File: src/rtl/logic_gate_pipe_pkg.sv
// Shared definitions for the registered logic-gate pipeline.
// Operation encodings and the flag field width carried with each result.
package logic_gate_pipe_pkg;

    typedef enum logic [2:0] {
        OP_NOT  = 3'b000,
        OP_BUF  = 3'b001,
        OP_AND  = 3'b010,
        OP_OR   = 3'b011,
        OP_XOR  = 3'b100,
        OP_NAND = 3'b101,
        OP_NOR  = 3'b110,
        OP_XNOR = 3'b111
    } gate_op_e;

    localparam int FLAG_W = 2;

endpackage

File: src/rtl/logic_gate_stage.sv
// One valid/ready register slice of the gate pipeline.
// The load strobe comes from the ready chain computed in the top level.
module logic_gate_stage
    import logic_gate_pipe_pkg::*;
#(
    parameter int DW = 10
) (
    input  logic          clk,
    input  logic          rst,
    input  logic          load,
    input  logic          in_valid,
    input  logic [DW-1:0] in_data,
    output logic          out_valid,
    output logic [DW-1:0] out_data
);

    logic          v_q;
    logic          v_d;
    logic [DW-1:0] data_q;
    logic [DW-1:0] data_d;

    always_comb begin
        v_d    = v_q;
        data_d = data_q;
        if (load) begin
            v_d = in_valid;
            // Data only moves with a valid beat, so idle inputs never leak in.
            if (in_valid) begin
                data_d = in_data;
            end
        end
    end

    always_ff @(posedge clk) begin
        if (rst) begin
            v_q    <= 1'b0;
            data_q <= '0;
        end else begin
            v_q    <= v_d;
            data_q <= data_d;
        end
    end

    assign out_valid = v_q;
    assign out_data  = data_q;

endmodule

File: src/rtl/logic_gate_pipe.sv
// Selectable bitwise gate with zero/parity flags, pushed through a
// back-pressured register pipeline and a saturating completion counter.
module logic_gate_pipe
    import logic_gate_pipe_pkg::*;
#(
    parameter int WIDTH  = 8,
    parameter int STAGES = 2,
    parameter int CNT_W  = 16
) (
    input  logic             clk,
    input  logic             rst,
    input  logic [WIDTH-1:0] A,
    input  logic [WIDTH-1:0] B,
    input  logic [2:0]       OP,
    input  logic             in_valid,
    output logic             in_ready,
    output logic [WIDTH-1:0] Y,
    output logic             Z,
    output logic             P,
    output logic             out_valid,
    input  logic             out_ready,
    output logic [CNT_W-1:0] op_count
);

    localparam int DW = WIDTH + FLAG_W;

    logic [WIDTH-1:0] fn_y;
    logic [DW-1:0]    in_data;
    logic [STAGES-1:0] vld;
    logic [DW-1:0]    dat [STAGES];
    logic [STAGES:0]  rdy;
    logic [CNT_W-1:0] cnt_q;
    logic [CNT_W-1:0] cnt_d;

    always_comb begin
        fn_y = '0;
        case (gate_op_e'(OP))
            OP_NOT:  fn_y = ~A;
            OP_BUF:  fn_y = A;
            OP_AND:  fn_y = A & B;
            OP_OR:   fn_y = A | B;
            OP_XOR:  fn_y = A ^ B;
            OP_NAND: fn_y = ~(A & B);
            OP_NOR:  fn_y = ~(A | B);
            OP_XNOR: fn_y = ~(A ^ B);
            default: fn_y = '0;
        endcase
    end

    assign in_data = {~|fn_y, ^fn_y, fn_y};

    // A stage may load when empty or when everything downstream moves.
    always_comb begin
        rdy         = '0;
        rdy[STAGES] = out_ready;
        for (int k = STAGES - 1; k >= 0; k--) begin
            rdy[k] = !vld[k] || rdy[k+1];
        end
    end

    for (genvar k = 0; k < STAGES; k++) begin : g_stage
        logic          s_valid;
        logic [DW-1:0] s_data;
        if (k == 0) begin : g_head
            assign s_valid = in_valid;
            assign s_data  = in_data;
        end else begin : g_body
            assign s_valid = vld[k-1];
            assign s_data  = dat[k-1];
        end
        logic_gate_stage #(
            .DW(DW)
        ) u_stage (
            .clk      (clk),
            .rst      (rst),
            .load     (rdy[k]),
            .in_valid (s_valid),
            .in_data  (s_data),
            .out_valid(vld[k]),
            .out_data (dat[k])
        );
    end

    assign in_ready      = rdy[0] && !rst;
    assign out_valid     = vld[STAGES-1];
    assign {Z, P, Y}     = dat[STAGES-1];

    always_comb begin
        cnt_d = cnt_q;
        if (out_valid && out_ready && (cnt_q != {CNT_W{1'b1}})) begin
            cnt_d = cnt_q + 1'b1;
        end
    end

    always_ff @(posedge clk) begin
        if (rst) begin
            cnt_q <= '0;
        end else begin
            cnt_q <= cnt_d;
        end
    end

    assign op_count = cnt_q;

endmodule

File: config.mk
export PLATFORM = asap7
export DESIGN_NAME = logic_gate_pipe
export DESIGN_NICKNAME = d
export VERILOG_FILES = /design/src/rtl/logic_gate_pipe_pkg.sv /design/src/rtl/logic_gate_stage.sv /design/src/rtl/logic_gate_pipe.sv
export SDC_FILE = /design/constraint.sdc
export NUM_CORES = 1
export LEC_CHECK = 0
export ABC_AREA = 1
export BUFFER_PORTS_ARGS = -buffer_cell BUFx4_ASAP7_75t_R
export CAP_MARGIN = 20
export CORE_AREA = 1.2 1.2 12.3 10.3
export CORNER = TC
export CTS_CLUSTER_DIAMETER = 40
export CTS_CLUSTER_SIZE = 12
export DETAILED_ROUTE_END_ITERATION = 10
export DIE_AREA = 0 0 13.5 11.5
export PLACE_DENSITY = 0.72
export SLEW_MARGIN = 20
export SYNTH_ARGS = -nofsm -noshare
export SYNTH_HDL_FRONTEND = slang
export SYNTH_SLANG_ARGS = --single-unit
File: constraint.sdc
# times in ps, capacitances in fF
create_clock -name clk -period 640 [get_ports clk]
set_input_delay 192 -clock clk [delete_from_list [all_inputs] [get_ports clk]]
set_output_delay 192 -clock clk [all_outputs]
set_load 1 [all_outputs]
* Yosys cells after proc, flatten, opt, wreduce, memory -nomap -nowiden
Index checks and enable logic that the tools add are counted.
** Operators by class
- Muxes and demuxes :: 1
- Equal/unequal tests :: 8
- Add/sub/neg operators :: 1
- Reductions and logical operators :: 14
- Bitwise gates (word level) :: 7
** Operator list (number)
- $pmux 8 s8 :: 1
- $not 8->8 :: 4
- $add 16x1->16 const B :: 1
- $ne 16x16->1 const B :: 1
- $eq 3x3->1 const B :: 4
- $and 8x8->8 :: 1
- $or 8x8->8 :: 1
- $reduce_or 8->1 :: 1
- $reduce_xor 8->1 :: 1
- $xor 8x8->8 :: 1
- $eq 3x2->1 const B :: 2
- $logic_not 1->1 :: 4
- $reduce_and 2->1 :: 2
- $eq 3x1->1 const B :: 1
- $logic_and 1x1->1 :: 3
- $logic_not 3->1 :: 1
- $logic_or 1x1->1 :: 2
** Word-level totals
- Register bits after elaboration :: 38
- Input port bits :: 23
- Logic and storage cells :: 36
- Output and inout bits :: 28

* Longest topological paths before layout
Gate-level depths: netlist (run 1).
- Word-level depth :: 5
- Mapped depth :: 12
- Gate-level depth less buffers :: 11

* Cells and area by module
From an unflattened synthesis (run 1), not the netlist that was laid out.
** Second synthesis, totals
- Cells, all modules :: 487
- Area, all modules :: 55.768 sq um
** By module, submodules not included
- logic_gate_pipe :: instances 1, seq. area each 4.666 sq um, cells each 343, area an instance 36.173 sq um
- logic_gate_stage :: instances 2, seq. area each 3.208 sq um, cells each 72, area an instance 9.798 sq um

* Least setup slack after synthesis (run 1)
Ideal clock, no wire load.
- Path kind :: input -> output
- From :: input rst
- To :: output in_ready
- Cell stages on the path :: 3
- Setup slack :: 172.3 ps
- Buffers on the path :: 2
- Arrival time :: 275.7 ps
- Required time :: 448.0 ps
- Cells stage by stage :: BUFx2 -> BUFx2 -> NOR2x1
** On the way
- Word-level cells in the longest chain between the ends :: 2
** RTL lines
- start, declared :: line logic_gate_pipe.sv:11 : input logic rst,
- $logic_not 1->1 :: line logic_gate_pipe.sv:84 : assign in_ready = rdy[0] && !rst;
- $logic_and 1x1->1 :: line logic_gate_pipe.sv:84
- end, declared :: line logic_gate_pipe.sv:16 : output logic in_ready,
No other way between the ends.

* Final worst setup path (run 1)
- From :: input out_ready
- To :: output in_ready
** On the way
- Word-level cells in the longest chain between the ends :: 3
** RTL lines
- start, declared :: line logic_gate_pipe.sv:21 : input logic out_ready,
- $logic_or 1x1->1 (2 in a row) :: line logic_gate_pipe.sv:57 : rdy[k] = !vld[k] || rdy[k+1];
- $logic_and 1x1->1 :: line logic_gate_pipe.sv:84
No other way between the ends.

==> impl_metrics.prom, run 1 <==
# TYPE chip_impl_metric gauge
chip_impl_info{name="status",value="completed"} 1
chip_impl_metric{name="timing.final.setup_violations",unit=""} 0
chip_impl_metric{name="crit_path_max_fanout",unit=""} 4
chip_impl_info{name="worstHoldPathType",value="flip-flop to flip-flop"} 1
chip_impl_metric{name="rows",unit=""} 33
chip_impl_metric{name="floorplan.core_area",unit="um2"} 98.2
chip_impl_metric{name="hold_violations",unit=""} 0
chip_impl_metric{name="clk_pin_slew",unit="ps"} 27
chip_impl_metric{name="hold_depth",unit=""} 1
chip_impl_metric{name="dp_hpwl",unit="um"} 601
chip_impl_metric{name="syn_nets",unit=""} 445
chip_impl_info{name="critical_path.reg2reg.startpoint",value="op_count[0]"} 1
chip_impl_metric{name="clk-insertion-delay-late",unit="ps"} 58
chip_impl_metric{name="dr.pass1.iters",unit=""} 3
chip_impl_metric{name="ys_seq_elements",unit=""} 38
chip_impl_metric{name="start_util",unit="%"} 49.1
chip_impl_metric{name="p_total",unit="uW"} 184
chip_impl_metric{name="totalWireLength",unit="um"} 751
chip_impl_metric{name="critical_path_required",unit="ps"} 448
chip_impl_metric{name="detailroute.via_count",unit=""} 3125
chip_impl_metric{name="max_freq",unit="GHz"} 2.02
chip_impl_metric{name="timing.clock.skew",unit="ps"} 4.06
chip_impl_metric{name="path_buf_inv",unit=""} 2
chip_impl_metric{name="cts_htree_levels",unit=""} 2
chip_impl_metric{name="tritoncts.num_buffers",unit=""} 5
chip_impl_metric{name="yosysSeqAreaShare",unit="%"} 23.0
chip_impl_metric{name="leakage",unit="nW"} 43.9
chip_impl_metric{name="wl_per_cell",unit="um"} 1.44
chip_impl_metric{name="numPortBuffers",unit=""} 50
chip_impl_metric{name="die-area",unit="um2"} 155
chip_impl_metric{name="final_layout_size_suffix_gt1_share",unit="%"} 27.0
chip_impl_metric{name="io_pins",unit=""} 51
chip_impl_metric{name="n_antenna_cell",unit=""} 0
chip_impl_metric{name="post-cts-setup-buffer-count",unit=""} 0
chip_impl_info{name="nature_of_the_critical_path_startpoint",value="input pin"} 1
chip_impl_metric{name="cpPeakStageDelay",unit="ps"} 29
chip_impl_metric{name="areaGrowthSynthToFinish",unit="%"} 11.5
chip_impl_info{name="critPathSlowestCell",value="BUFx4_ASAP7_75t_R"} 1
chip_impl_metric{name="track_usage",unit="%"} 6.13
chip_impl_metric{name="maxCapViolCount",unit=""} 0
chip_impl_metric{name="timing.reg2reg.setup_slack",unit="ps"} 229
chip_impl_metric{name="power.density_cell_area",unit="nW/um2"} 3420
chip_impl_metric{name="setup_total_negative_slack",unit="ps"} 0
chip_impl_info{name="min_from",value="op_count[4]"} 1
chip_impl_metric{name="first_global_vias",unit=""} 2978
chip_impl_metric{name="maxSlewHeadroom",unit="%"} 39.8
chip_impl_info{name="critical_path.top_delay_family",value="simple AND/OR/NAND/NOR gates"} 1
chip_impl_info{name="cts_tree",value="built"} 1
chip_impl_metric{name="num-nets-final",unit=""} 478
chip_impl_metric{name="dr.first_iter.drc_count",unit=""} 42
chip_impl_metric{name="synth_area",unit="um2"} 48.2
chip_impl_metric{name="reg2regPathDepth",unit=""} 10
chip_impl_metric{name="gr-total-overflow",unit=""} 0
chip_impl_metric{name="die_x",unit="um"} 13.5
chip_impl_metric{name="post_cts_hold_buffer_count",unit=""} 0
chip_impl_metric{name="antenna_violating_nets_left",unit=""} 0
chip_impl_metric{name="detail_route.drc_violations",unit=""} 0
chip_impl_metric{name="synth.avg_cell_area",unit="um2"} 0.114
chip_impl_metric{name="cts-root-to-sink-buffers",unit=""} 2
chip_impl_metric{name="die_height",unit="um"} 11.5
chip_impl_metric{name="gp_routability_congestion",unit=""} 0.507
chip_impl_info{name="hold_end",value="op_count[4]"} 1
chip_impl_metric{name="yosys_warnings",unit=""} 1
chip_impl_metric{name="min_period_over_period",unit="%"} 77.4
chip_impl_metric{name="postSynthCellCount",unit=""} 422
chip_impl_metric{name="period_needed",unit="ps"} 495
chip_impl_info{name="crit_path_cell_trace",value="BUFx4, NOR2x1, AND2x2, NOR2x1, BUFx4"} 1
chip_impl_info{name="worst-setup-path-type",value="input pin to primary output"} 1
chip_impl_metric{name="worst_ep_arrival_time",unit="ps"} 303
chip_impl_metric{name="worst_vdd_rail_ir_drop",unit="mV"} 1.93
chip_impl_info{name="clock_root_buffer",value="BUFx4_ASAP7_75t_R"} 1
chip_impl_metric{name="avgViaCountPerCell",unit=""} 5.99
chip_impl_metric{name="synth_cell_types",unit=""} 28
chip_impl_metric{name="tightest_slew",unit="ps"} 193
chip_impl_metric{name="clock_sinks",unit=""} 38
chip_impl_info{name="setup.worst_path.end_class",value="primary output"} 1
chip_impl_info{name="grt_setup_unrepaired",value="false"} 1
chip_impl_metric{name="maxSlewViolCount",unit=""} 0
chip_impl_metric{name="cts.repair.resized",unit=""} 0
chip_impl_metric{name="pin_count_of_the_biggest_net_entering_global_routing",unit=""} 33
chip_impl_metric{name="first_pass_grt_wire_length",unit="mm"} 1.29
chip_impl_info{name="regToRegEndpoint",value="op_count[5]"} 1
## per-layer routing
layer | wire (um) | track usage (%)
M3 | 330 | 10.7
M2 | 332 | 15.1
M5 | 38 | 2.42
M7 | 0 | 0
M6 | 0 | 0
M4 | 50 | 1.98
## registers in the layout, summed over array words and instances, names as in the netlist
signal                     count
g_stage.u_stage.out_data      20
op_count                      16
g_stage.u_stage.out_valid      2
## cells in the final DEF (no fill, tap or decap), types with 2 or more instances in the layout
cell                   n
NAND2x1_ASAP7_75t_R   97
INVx1_ASAP7_75t_R     55
BUFx4_ASAP7_75t_R     55
NOR2x1_ASAP7_75t_R    52
DFFHQNx1_ASAP7_75t_R  38
OAI21x1_ASAP7_75t_R   35
AOI21x1_ASAP7_75t_R   24
XOR2x2_ASAP7_75t_R    17
AO21x1_ASAP7_75t_R    12
XNOR2x2_ASAP7_75t_R   11
OA211x2_ASAP7_75t_R   10
NOR3x1_ASAP7_75t_R     8
OA21x2_ASAP7_75t_R     7
AND2x2_ASAP7_75t_R     5
NAND3x1_ASAP7_75t_R    5
AND3x1_ASAP7_75t_R     4
NAND2x2_ASAP7_75t_R    4
INVx3_ASAP7_75t_R      4
INVx2_ASAP7_75t_R      3
NOR2x2_ASAP7_75t_R     3
AND2x4_ASAP7_75t_R     2
## worst max-delay path by stage
stage / start / endpoint / cells after the start
2_1_floorplan: rst / in_ready / 3
6_report: out_ready / in_ready / 5
3_5_place_dp: OP[2] / g_stage[0].u_stage.out_data[8] / 10
3_3_place_gp: OP[2] / g_stage[0].u_stage.out_data[8] / 10
4_1_cts: out_ready / in_ready / 5
5_1_grt: out_ready / in_ready / 5
## synthesized netlist by cell type
cell type,instances,share of area (%)
AND3x1_ASAP7_75t_R,4,0.73
NOR2x1_ASAP7_75t_R,52,9.4
OA211x2_ASAP7_75t_R,10,2.4
AOI211x1_ASAP7_75t_R,1,0.36
OAI21x1_ASAP7_75t_R,35,8.5
AOI21x1_ASAP7_75t_R,24,5.8
INVx1_ASAP7_75t_R,55,5.0
OA21x2_ASAP7_75t_R,7,1.5
XNOR2x2_ASAP7_75t_R,11,3.7
INVx2_ASAP7_75t_R,3,0.36
NOR3x1_ASAP7_75t_R,8,2.7
AND3x4_ASAP7_75t_R,1,0.42
NAND2x1_ASAP7_75t_R,97,18
AND2x4_ASAP7_75t_R,2,0.60
AND2x2_ASAP7_75t_R,5,0.91
NAND2x2_ASAP7_75t_R,4,1.2
NOR2x2_ASAP7_75t_R,3,0.91
INVx3_ASAP7_75t_R,2,0.30
XOR2x2_ASAP7_75t_R,17,5.7
DFFHQNx1_ASAP7_75t_R,38,23
BUFx4f_ASAP7_75t_R,1,0.24
NAND3x1_ASAP7_75t_R,5,1.7
BUFx2_ASAP7_75t_R,15,2.3
OR3x1_ASAP7_75t_R,1,0.18
BUFx3_ASAP7_75t_R,2,0.36
XOR2x1_ASAP7_75t_R,1,0.36
AO21x1_ASAP7_75t_R,12,2.2
BUFx6f_ASAP7_75t_R,6,1.8
## stage by stage
stage                     cells  utilization, %  area (um2)  hold slack, ps  setup WS [ps]
after global routing        522            54.8        53.8            56.3            139
after global placement      514            54.0        53.0            52.8            124
final                       522            54.8        53.8            53.7            145
after floorplan             422               -        48.2            51.5            172
after detailed placement    514            54.0        53.0            54.1            120
after CTS                   522            54.8        53.8            53.9            144
## final cells by class
type / instances / area (um2)
multi-input cells: 300 / 32.2
clock inverters: 3 / 0.248
flip-flops and latches: 38 / 11.1
repair buffers: 50 / 5.10
inverters: 60 / 2.73
well taps: 66 / 1.92
clock buffers: 5 / 0.510
fillers: 574 / 44.4
## kinds of logic after synthesis
group | after synthesis | synth area share (%)
AOI/OAI and AO/OA | 89 | 20.7
and+or+nand+nor | 182 | 36.3
xor gates and xnor gates | 29 | 9.67
DFF | 38 | 23.0
buffers and inverters | 84 | 10.3
## where the power goes
part           internal [mW]  switching (mW)  leakage, nW
logic                 0.0294          0.0349         34.6
registers             0.0742         0.00202         8.47
clock network         0.0165          0.0265        0.878
Note: power is estimated with default switching activity, not from simulation.
==> inputs of run 2 (changes only) <==
ABC_AREA = 0   (was 1)
CORE_AREA = 1.2 1.2 10.5 8.9   (was 1.2 1.2 12.3 10.3)
DIE_AREA = 0 0 11.7 10.1   (was 0 0 13.5 11.5)
PLACE_DENSITY = 0.76   (was 0.72)
clock period = 448 ps   (was 640 ps; I/O delays follow)
==> impl_metrics.prom, run 2 <==
# TYPE chip_impl_metric gauge
chip_impl_info{name="status",value="completed"} 1
chip_impl_metric{name="dr.pass1.iters",unit=""} 4
chip_impl_metric{name="leakage",unit="nW"} 36.6
chip_impl_info{name="combinational_family_with_the_most_area_after_synthesis",value="simple AND/OR/NAND/NOR gates"} 1
chip_impl_metric{name="pin_count_of_the_biggest_net_entering_global_routing",unit=""} 36
chip_impl_metric{name="cts-root-to-sink-buffers",unit=""} 2
chip_impl_metric{name="yosys_warnings",unit=""} 1
chip_impl_metric{name="areaGrowthSynthToFinish",unit="%"} 18.6
chip_impl_metric{name="start_util",unit="%"} 50.1
chip_impl_metric{name="power.density_cell_area",unit="nW/um2"} 5450
chip_impl_metric{name="maxCapViolCount",unit=""} 0
chip_impl_metric{name="antenna_violating_nets_left",unit=""} 0
chip_impl_metric{name="io_pins",unit=""} 51
chip_impl_metric{name="tightest_slew",unit="ps"} 156
chip_impl_metric{name="timing.final.setup_violations",unit=""} 0
chip_impl_metric{name="clk-insertion-delay-late",unit="ps"} 54
chip_impl_metric{name="critical_path_required",unit="ps"} 314
chip_impl_info{name="hold_end",value="g_stage[0].u_stage.out_data[9]"} 1
chip_impl_metric{name="postSynthCellCount",unit=""} 278
chip_impl_metric{name="num-nets-final",unit=""} 346
chip_impl_info{name="crit_path_cell_trace",value="BUFx4, OR3x1, AND2x2, BUFx4"} 1
chip_impl_info{name="post_synth_most_frequent_cells",value="INVx1_ASAP7_75t_R (46), DFFHQNx1_ASAP7_75t_R (38), NAND2x1_ASAP7_75t_R (23)"} 1
chip_impl_metric{name="numPortBuffers",unit=""} 50
chip_impl_metric{name="synth-xor-area-share",unit="%"} 6.78
chip_impl_metric{name="post_synthesis_share_of_cell_area_spent_on_and_or_nand_and_nor_gates",unit="%"} 26.8
chip_impl_info{name="critPathSlowestCell",value="OR3x1_ASAP7_75t_R"} 1
chip_impl_metric{name="crit_path_max_fanout",unit=""} 4
chip_impl_info{name="regToRegEndpoint",value="op_count[7]"} 1
chip_impl_metric{name="cts_htree_levels",unit=""} 2
chip_impl_info{name="synth.area.top_cells",value="DFFHQNx1_ASAP7_75t_R (33%), OA211x2_ASAP7_75t_R (6.6%), INVx1_ASAP7_75t_R (6.0%), NAND2x1_ASAP7_75t_R (6.0%), AOI211x1_ASAP7_75t_R (5.2%)"} 1
chip_impl_metric{name="pre_cts_slack",unit="ps"} 20.5
chip_impl_metric{name="worst_ep_arrival_time",unit="ps"} 254
chip_impl_metric{name="gp_routability_congestion",unit=""} 0.508
chip_impl_metric{name="maxSlewViolCount",unit=""} 0
chip_impl_metric{name="n_antenna_cell",unit=""} 0
chip_impl_info{name="cts_tree",value="built"} 1
chip_impl_metric{name="die_height",unit="um"} 10.1
chip_impl_metric{name="min_period_over_period",unit="%"} 86.6
chip_impl_info{name="leading_cell_type_in_the_layout_fill_and_taps_excluded",value="BUFx4_ASAP7_75t_R"} 1
chip_impl_metric{name="hold_depth",unit=""} 1
chip_impl_info{name="nature_of_the_critical_path_startpoint",value="input pin"} 1
chip_impl_metric{name="clk_pin_slew",unit="ps"} 34
chip_impl_metric{name="floorplan.core_area",unit="um2"} 67.3
chip_impl_metric{name="synth_top_area_share",unit="%"} 32.8
chip_impl_info{name="critical_path.reg2reg.startpoint",value="op_count[3]"} 1
chip_impl_metric{name="rows",unit=""} 27
chip_impl_metric{name="clock_sinks",unit=""} 38
chip_impl_metric{name="first_pass_grt_wire_length",unit="um"} 962
chip_impl_metric{name="synth-compound-area-share",unit="%"} 20.9
chip_impl_metric{name="p_total",unit="uW"} 218
chip_impl_metric{name="die-area",unit="um2"} 118
chip_impl_metric{name="totalWireLength",unit="um"} 571
chip_impl_metric{name="track_usage",unit="%"} 6.07
chip_impl_metric{name="ff_latch_area",unit="um2"} 11.1
chip_impl_metric{name="multiInputGateArea",unit="um2"} 19.4
chip_impl_info{name="synthMostInstantiatedCell",value="INVx1_ASAP7_75t_R"} 1
chip_impl_metric{name="first_global_vias",unit=""} 2251
chip_impl_metric{name="synth_area",unit="um2"} 33.8
chip_impl_metric{name="syn_nets",unit=""} 301
chip_impl_metric{name="post_cts_hold_buffer_count",unit=""} 0
chip_impl_metric{name="detailroute.via_count",unit=""} 2444
chip_impl_metric{name="reg2regPathDepth",unit=""} 8
chip_impl_info{name="min_from",value="g_stage[0].u_stage.out_data[9]"} 1
chip_impl_metric{name="timing.clock.skew",unit="ps"} 5.03
chip_impl_metric{name="die_x",unit="um"} 11.7
chip_impl_info{name="yosysTopAreaCell",value="DFFHQNx1_ASAP7_75t_R"} 1
chip_impl_metric{name="maxSlewHeadroom",unit="%"} 51.2
chip_impl_info{name="worstHoldPathType",value="flip-flop to flip-flop"} 1
chip_impl_info{name="startpoint",value="out_ready"} 1
chip_impl_info{name="worst-setup-path-type",value="input pin to primary output"} 1
chip_impl_metric{name="hold_violations",unit=""} 0
chip_impl_metric{name="synth_fa_ha_area_share",unit="%"} 3.11
chip_impl_info{name="synthFlopType",value="DFFHQNx1_ASAP7_75t_R"} 1
chip_impl_metric{name="setup_total_negative_slack",unit="ps"} 0
chip_impl_metric{name="dr.first_iter.drc_count",unit=""} 110
chip_impl_info{name="path_common_cell",value="BUFx4_ASAP7_75t_R"} 1
chip_impl_metric{name="gr-total-overflow",unit=""} 0
chip_impl_info{name="final_cell_mix",value="BUFx4_ASAP7_75t_R (50), INVx1_ASAP7_75t_R (46), DFFHQNx1_ASAP7_75t_R (38)"} 1
chip_impl_metric{name="ys_seq_elements",unit=""} 38
chip_impl_metric{name="cpPeakStageDelay",unit="ps"} 42
chip_impl_metric{name="worst_vdd_rail_ir_drop",unit="mV"} 1.99
chip_impl_info{name="grt_setup_unrepaired",value="false"} 1
chip_impl_metric{name="avgViaCountPerCell",unit=""} 6.47
chip_impl_metric{name="detail_route.drc_violations",unit=""} 0
chip_impl_metric{name="tritoncts.num_buffers",unit=""} 5
chip_impl_metric{name="synth_cell_types",unit=""} 29
chip_impl_metric{name="post-cts-setup-buffer-count",unit=""} 0
chip_impl_metric{name="max_freq",unit="GHz"} 2.58
chip_impl_metric{name="yosysSeqAreaShare",unit="%"} 32.8
chip_impl_metric{name="final.fill_count",unit=""} 384
chip_impl_metric{name="dp_hpwl",unit="um"} 446
chip_impl_metric{name="period_needed",unit="ps"} 388
chip_impl_metric{name="path_buf_inv",unit=""} 2
chip_impl_info{name="critical_path.top_delay_family",value="simple AND/OR/NAND/NOR gates"} 1
chip_impl_metric{name="synth.avg_cell_area",unit="um2"} 0.121
chip_impl_metric{name="timing.reg2reg.setup_slack",unit="ps"} 92
chip_impl_info{name="clock_root_buffer",value="BUFx2_ASAP7_75t_R"} 1
chip_impl_metric{name="cts.repair.resized",unit=""} 0
chip_impl_metric{name="final_layout_size_suffix_gt1_share",unit="%"} 38.9
chip_impl_metric{name="number_of_flip_flops_under_the_largest_register_name",unit=""} 20
chip_impl_metric{name="finalWorstSetupSlack",unit="ps"} 59.9
chip_impl_metric{name="wl_per_cell",unit="um"} 1.51
chip_impl_info{name="setup.worst_path.end_class",value="primary output"} 1
chip_impl_metric{name="ys_async_sr_fraction",unit="%"} 0
## run 2: cells by family (layout without fill, tap and decap cells)
| kind of cell | Yosys count | in the layout |
|---|---|---|
| AOI/OAI and AO/OA | 61 | 61 |
| adders and majority gates | 8 | 8 |
| xor gates and xnor gates | 14 | 14 |
| buffers and inverters | 60 | 106 |
| and+or+nand+nor | 97 | 97 |
| DFF | 38 | 38 |
## run 2: where the power goes
group / switching, mW / internal (mW)
combinational: 0.0256 / 0.0322
sequential: 0.00319 / 0.106
clock: 0.0340 / 0.0173
total: 0.0629 / 0.155
## run 2: worst max-delay path by stage
stage                                     endpoint  slack, ps  depth (start not counted)
finish                                    in_ready         60                          4
global route                              in_ready         58                          4
detailed placement  g_stage[0].u_stage.out_data[9]         20                          9
floorplan           g_stage[0].u_stage.out_data[9]         46                         10
global placement    g_stage[0].u_stage.out_data[9]         24                          9
CTS                                       in_ready         60                          4
## run 2: final cells by class
class / count / share of cell area (%)
multi-input cells: 180 / 48.6
flip-flops and latches: 38 / 27.7
repair buffers: 51 / 13.0
inverters: 47 / 5.28
well taps: 54 / 3.93
clock buffers: 6 / 1.20
clock inverters: 2 / 0.364
## run 2: metrics by stage
step | instance area, um2 | utilization (%) | instances | hold WS (ps)
3_5_place_dp | 39.4 | 58.5 | 370 | 61.6
5_1_grt | 40.0 | 59.5 | 378 | 62.8
2_1_floorplan | 33.8 | - | 278 | 58.1
6_report | 40.0 | 59.5 | 378 | 60.6
4_1_cts | 40.0 | 59.5 | 378 | 60.5
3_3_place_gp | 39.4 | 58.5 | 370 | 60.4
## run 2: worst register-to-register path: cells and delay by family (launching register included)
family,cells,stage delay (ps)
XOR/XNOR,1,25
AND/OR/NAND/NOR,7,257
flip-flops,1,69
## run 2: metal layers
layer  GRT usage (%)  share of wire (%)  wire [um]  up-vias
M2              14.5                 41        232     1268
M4              1.93                 11         64       27
M5              2.29                3.9         22        0
M7                 0                  0          0        -
M6                 0                  0          0        0
M1                 -                  -          -     1022
M3              11.0                 44        251      127
==> inputs of run 3 (changes only) <==
PLACE_DENSITY = 0.73   (was 0.76)
clock period = 360 ps   (was 448 ps; I/O delays follow)
==> impl_metrics.prom, run 3 (synthesis results as in run 2) <==
# TYPE chip_impl_metric gauge
chip_impl_info{name="grt_setup_unrepaired",value="false"} 1
chip_impl_metric{name="tightest_slew",unit="ps"} 155
chip_impl_metric{name="worst_vdd_rail_ir_drop",unit="mV"} 2.14
chip_impl_metric{name="detailroute.via_count",unit=""} 2458
chip_impl_metric{name="maxSlewViolCount",unit=""} 0
chip_impl_metric{name="num-nets-final",unit=""} 363
chip_impl_metric{name="clk-insertion-delay-late",unit="ps"} 54
chip_impl_metric{name="p_total",unit="uW"} 278
chip_impl_metric{name="io_pins",unit=""} 51
chip_impl_info{name="leading_cell_type_in_the_layout_fill_and_taps_excluded",value="BUFx4_ASAP7_75t_R"} 1
chip_impl_metric{name="non_filler_cells_in_the_finished_layout",unit=""} 395
chip_impl_metric{name="pin_count_of_the_biggest_net_entering_global_routing",unit=""} 36
chip_impl_metric{name="start_util",unit="%"} 50.1
chip_impl_metric{name="max_freq",unit="GHz"} 2.92
chip_impl_metric{name="timing.reg2reg.setup_slack",unit="ps"} 18
chip_impl_metric{name="detail_route.drc_violations",unit=""} 0
chip_impl_metric{name="leakage",unit="nW"} 39.1
chip_impl_metric{name="period_needed",unit="ps"} 342
chip_impl_metric{name="die-area",unit="um2"} 118
chip_impl_metric{name="n_antenna_cell",unit=""} 0
chip_impl_metric{name="power.density_cell_area",unit="nW/um2"} 6660
chip_impl_metric{name="first_global_vias",unit=""} 2225
chip_impl_metric{name="pre_cts_slack",unit="ps"} -14.5
chip_impl_metric{name="place_inst",unit=""} 387
chip_impl_metric{name="timing.clock.skew",unit="ps"} 5.32
chip_impl_metric{name="areaGrowthSynthToFinish",unit="%"} 23.6
chip_impl_metric{name="cts.repair.resized",unit=""} 0
chip_impl_metric{name="wl_per_cell",unit="um"} 1.45
chip_impl_metric{name="worst_ep_arrival_time",unit="ps"} 386
chip_impl_metric{name="final_layout_size_suffix_gt1_share",unit="%"} 41.9
chip_impl_metric{name="min_period_over_period",unit="%"} 95.1
chip_impl_metric{name="critical_path_required",unit="ps"} 403
chip_impl_metric{name="postPlaceCellArea",unit="um2"} 41.1
chip_impl_metric{name="track_usage",unit="%"} 5.99
chip_impl_metric{name="cts_htree_levels",unit=""} 2
chip_impl_metric{name="totalWireLength",unit="um"} 573
chip_impl_metric{name="dr.first_iter.drc_count",unit=""} 58
chip_impl_info{name="worstHoldPathType",value="flip-flop to flip-flop"} 1
chip_impl_metric{name="tritoncts.num_buffers",unit=""} 5
chip_impl_metric{name="die_height",unit="um"} 10.1
chip_impl_metric{name="timing.final.setup_violations",unit=""} 0
chip_impl_info{name="status",value="completed"} 1
chip_impl_metric{name="hold_violations",unit=""} 0
chip_impl_metric{name="crit_path_max_fanout",unit=""} 5
chip_impl_metric{name="post_cts_hold_buffer_count",unit=""} 0
chip_impl_metric{name="finalWorstSetupSlack",unit="ps"} 17.8
chip_impl_info{name="worst-setup-path-type",value="flip-flop to flip-flop"} 1
chip_impl_metric{name="gp_routability_congestion",unit=""} 0.527
chip_impl_metric{name="numPortBuffers",unit=""} 50
chip_impl_metric{name="maxCapViolCount",unit=""} 0
chip_impl_metric{name="floorplan.core_area",unit="um2"} 67.3
chip_impl_metric{name="number_of_flip_flops_under_the_largest_register_name",unit=""} 20
chip_impl_metric{name="dp_hpwl",unit="um"} 453
chip_impl_metric{name="gr-total-overflow",unit=""} 0
chip_impl_metric{name="die_x",unit="um"} 11.7
chip_impl_info{name="clock_root_buffer",value="BUFx2_ASAP7_75t_R"} 1
chip_impl_metric{name="clk_pin_slew",unit="ps"} 39
chip_impl_metric{name="postLayoutCellArea",unit="um2"} 41.7
chip_impl_info{name="final_cell_mix",value="BUFx4_ASAP7_75t_R (50), INVx1_ASAP7_75t_R (46), DFFHQNx1_ASAP7_75t_R (38)"} 1
chip_impl_metric{name="final.fill_count",unit=""} 365
chip_impl_info{name="cts_tree",value="built"} 1
chip_impl_info{name="setup.worst_path.end_class",value="flip-flop"} 1
chip_impl_metric{name="dr.pass1.iters",unit=""} 2
chip_impl_metric{name="clock_sinks",unit=""} 38
chip_impl_info{name="nature_of_the_critical_path_startpoint",value="flip-flop"} 1
chip_impl_metric{name="setup_total_negative_slack",unit="ps"} 0
chip_impl_metric{name="avgViaCountPerCell",unit=""} 6.22
chip_impl_metric{name="first_pass_grt_wire_length",unit="um"} 951
chip_impl_metric{name="antenna_violating_nets_left",unit=""} 0
chip_impl_metric{name="cts-root-to-sink-buffers",unit=""} 2
chip_impl_metric{name="rows",unit=""} 27
chip_impl_metric{name="post-cts-setup-buffer-count",unit=""} 0
chip_impl_metric{name="maxSlewHeadroom",unit="%"} 51.7
==> run 3: layout make-up <==
type                       instances  area (um2)  share of cell area [%]
tap                               54        1.57                    3.77
clock inverter                     3       0.248                   0.594
clock buffer                       5       0.365                   0.874
sequential                        38        11.1                    26.6
multi-input combinational        180        19.5                    46.7
inverter                          47        2.16                    5.17
timing repair buffer              68        6.79                    16.3
==> run 3: stage by stage <==
step                      hold slack (ps)  utilization [%]
after detailed placement             62.7             61.1
final                                60.6             62.0
after global routing                 62.4             62.0
after global placement               60.7             61.1
after floorplan                      58.1                -
after CTS                            61.3             62.0
==> run 3: report_power, final <==
group	leakage (nW)	total (mW)	switching [mW]	internal (mW)
combinational	30.0	0.0781	0.0334	0.0446
clock	0.622	0.0644	0.0460	0.0184
sequential	8.47	0.135	0.00378	0.132
==> run 3: final timing paths <==
path                                       start                        endpoint  cells past startpoint
setup / recovery                     op_count[2]                     op_count[7]                      8
hold / removal    g_stage[0].u_stage.out_data[9]  g_stage[0].u_stage.out_data[9]                      1
setup reg to reg                     op_count[2]                     op_count[7]                      8
hold reg to reg   g_stage[0].u_stage.out_data[9]  g_stage[0].u_stage.out_data[9]                      1
==> run 3: critical path: stages, from the launching register on <==
cell and delay, ps:
DFFHQNx1_ASAP7_75t_R 66, OR5x1_ASAP7_75t_R 56, OR5x1_ASAP7_75t_R 55, OR3x1_ASAP7_75t_R 38
NAND2x2_ASAP7_75t_R 21, OR2x6_ASAP7_75t_R 28, OR3x2_ASAP7_75t_R 23, XNOR2x1_ASAP7_75t_R 24
AND2x4_ASAP7_75t_R 21
==> run 3: layer usage <==
metal	vias to the layer above	GRT usage (%)	wire length, um
M1	1053	-	-
M3	111	10.7	251
M4	25	1.69	45
M5	0	2.29	25
M7	-	0	0
M2	1269	14.7	251
M6	0	0	0
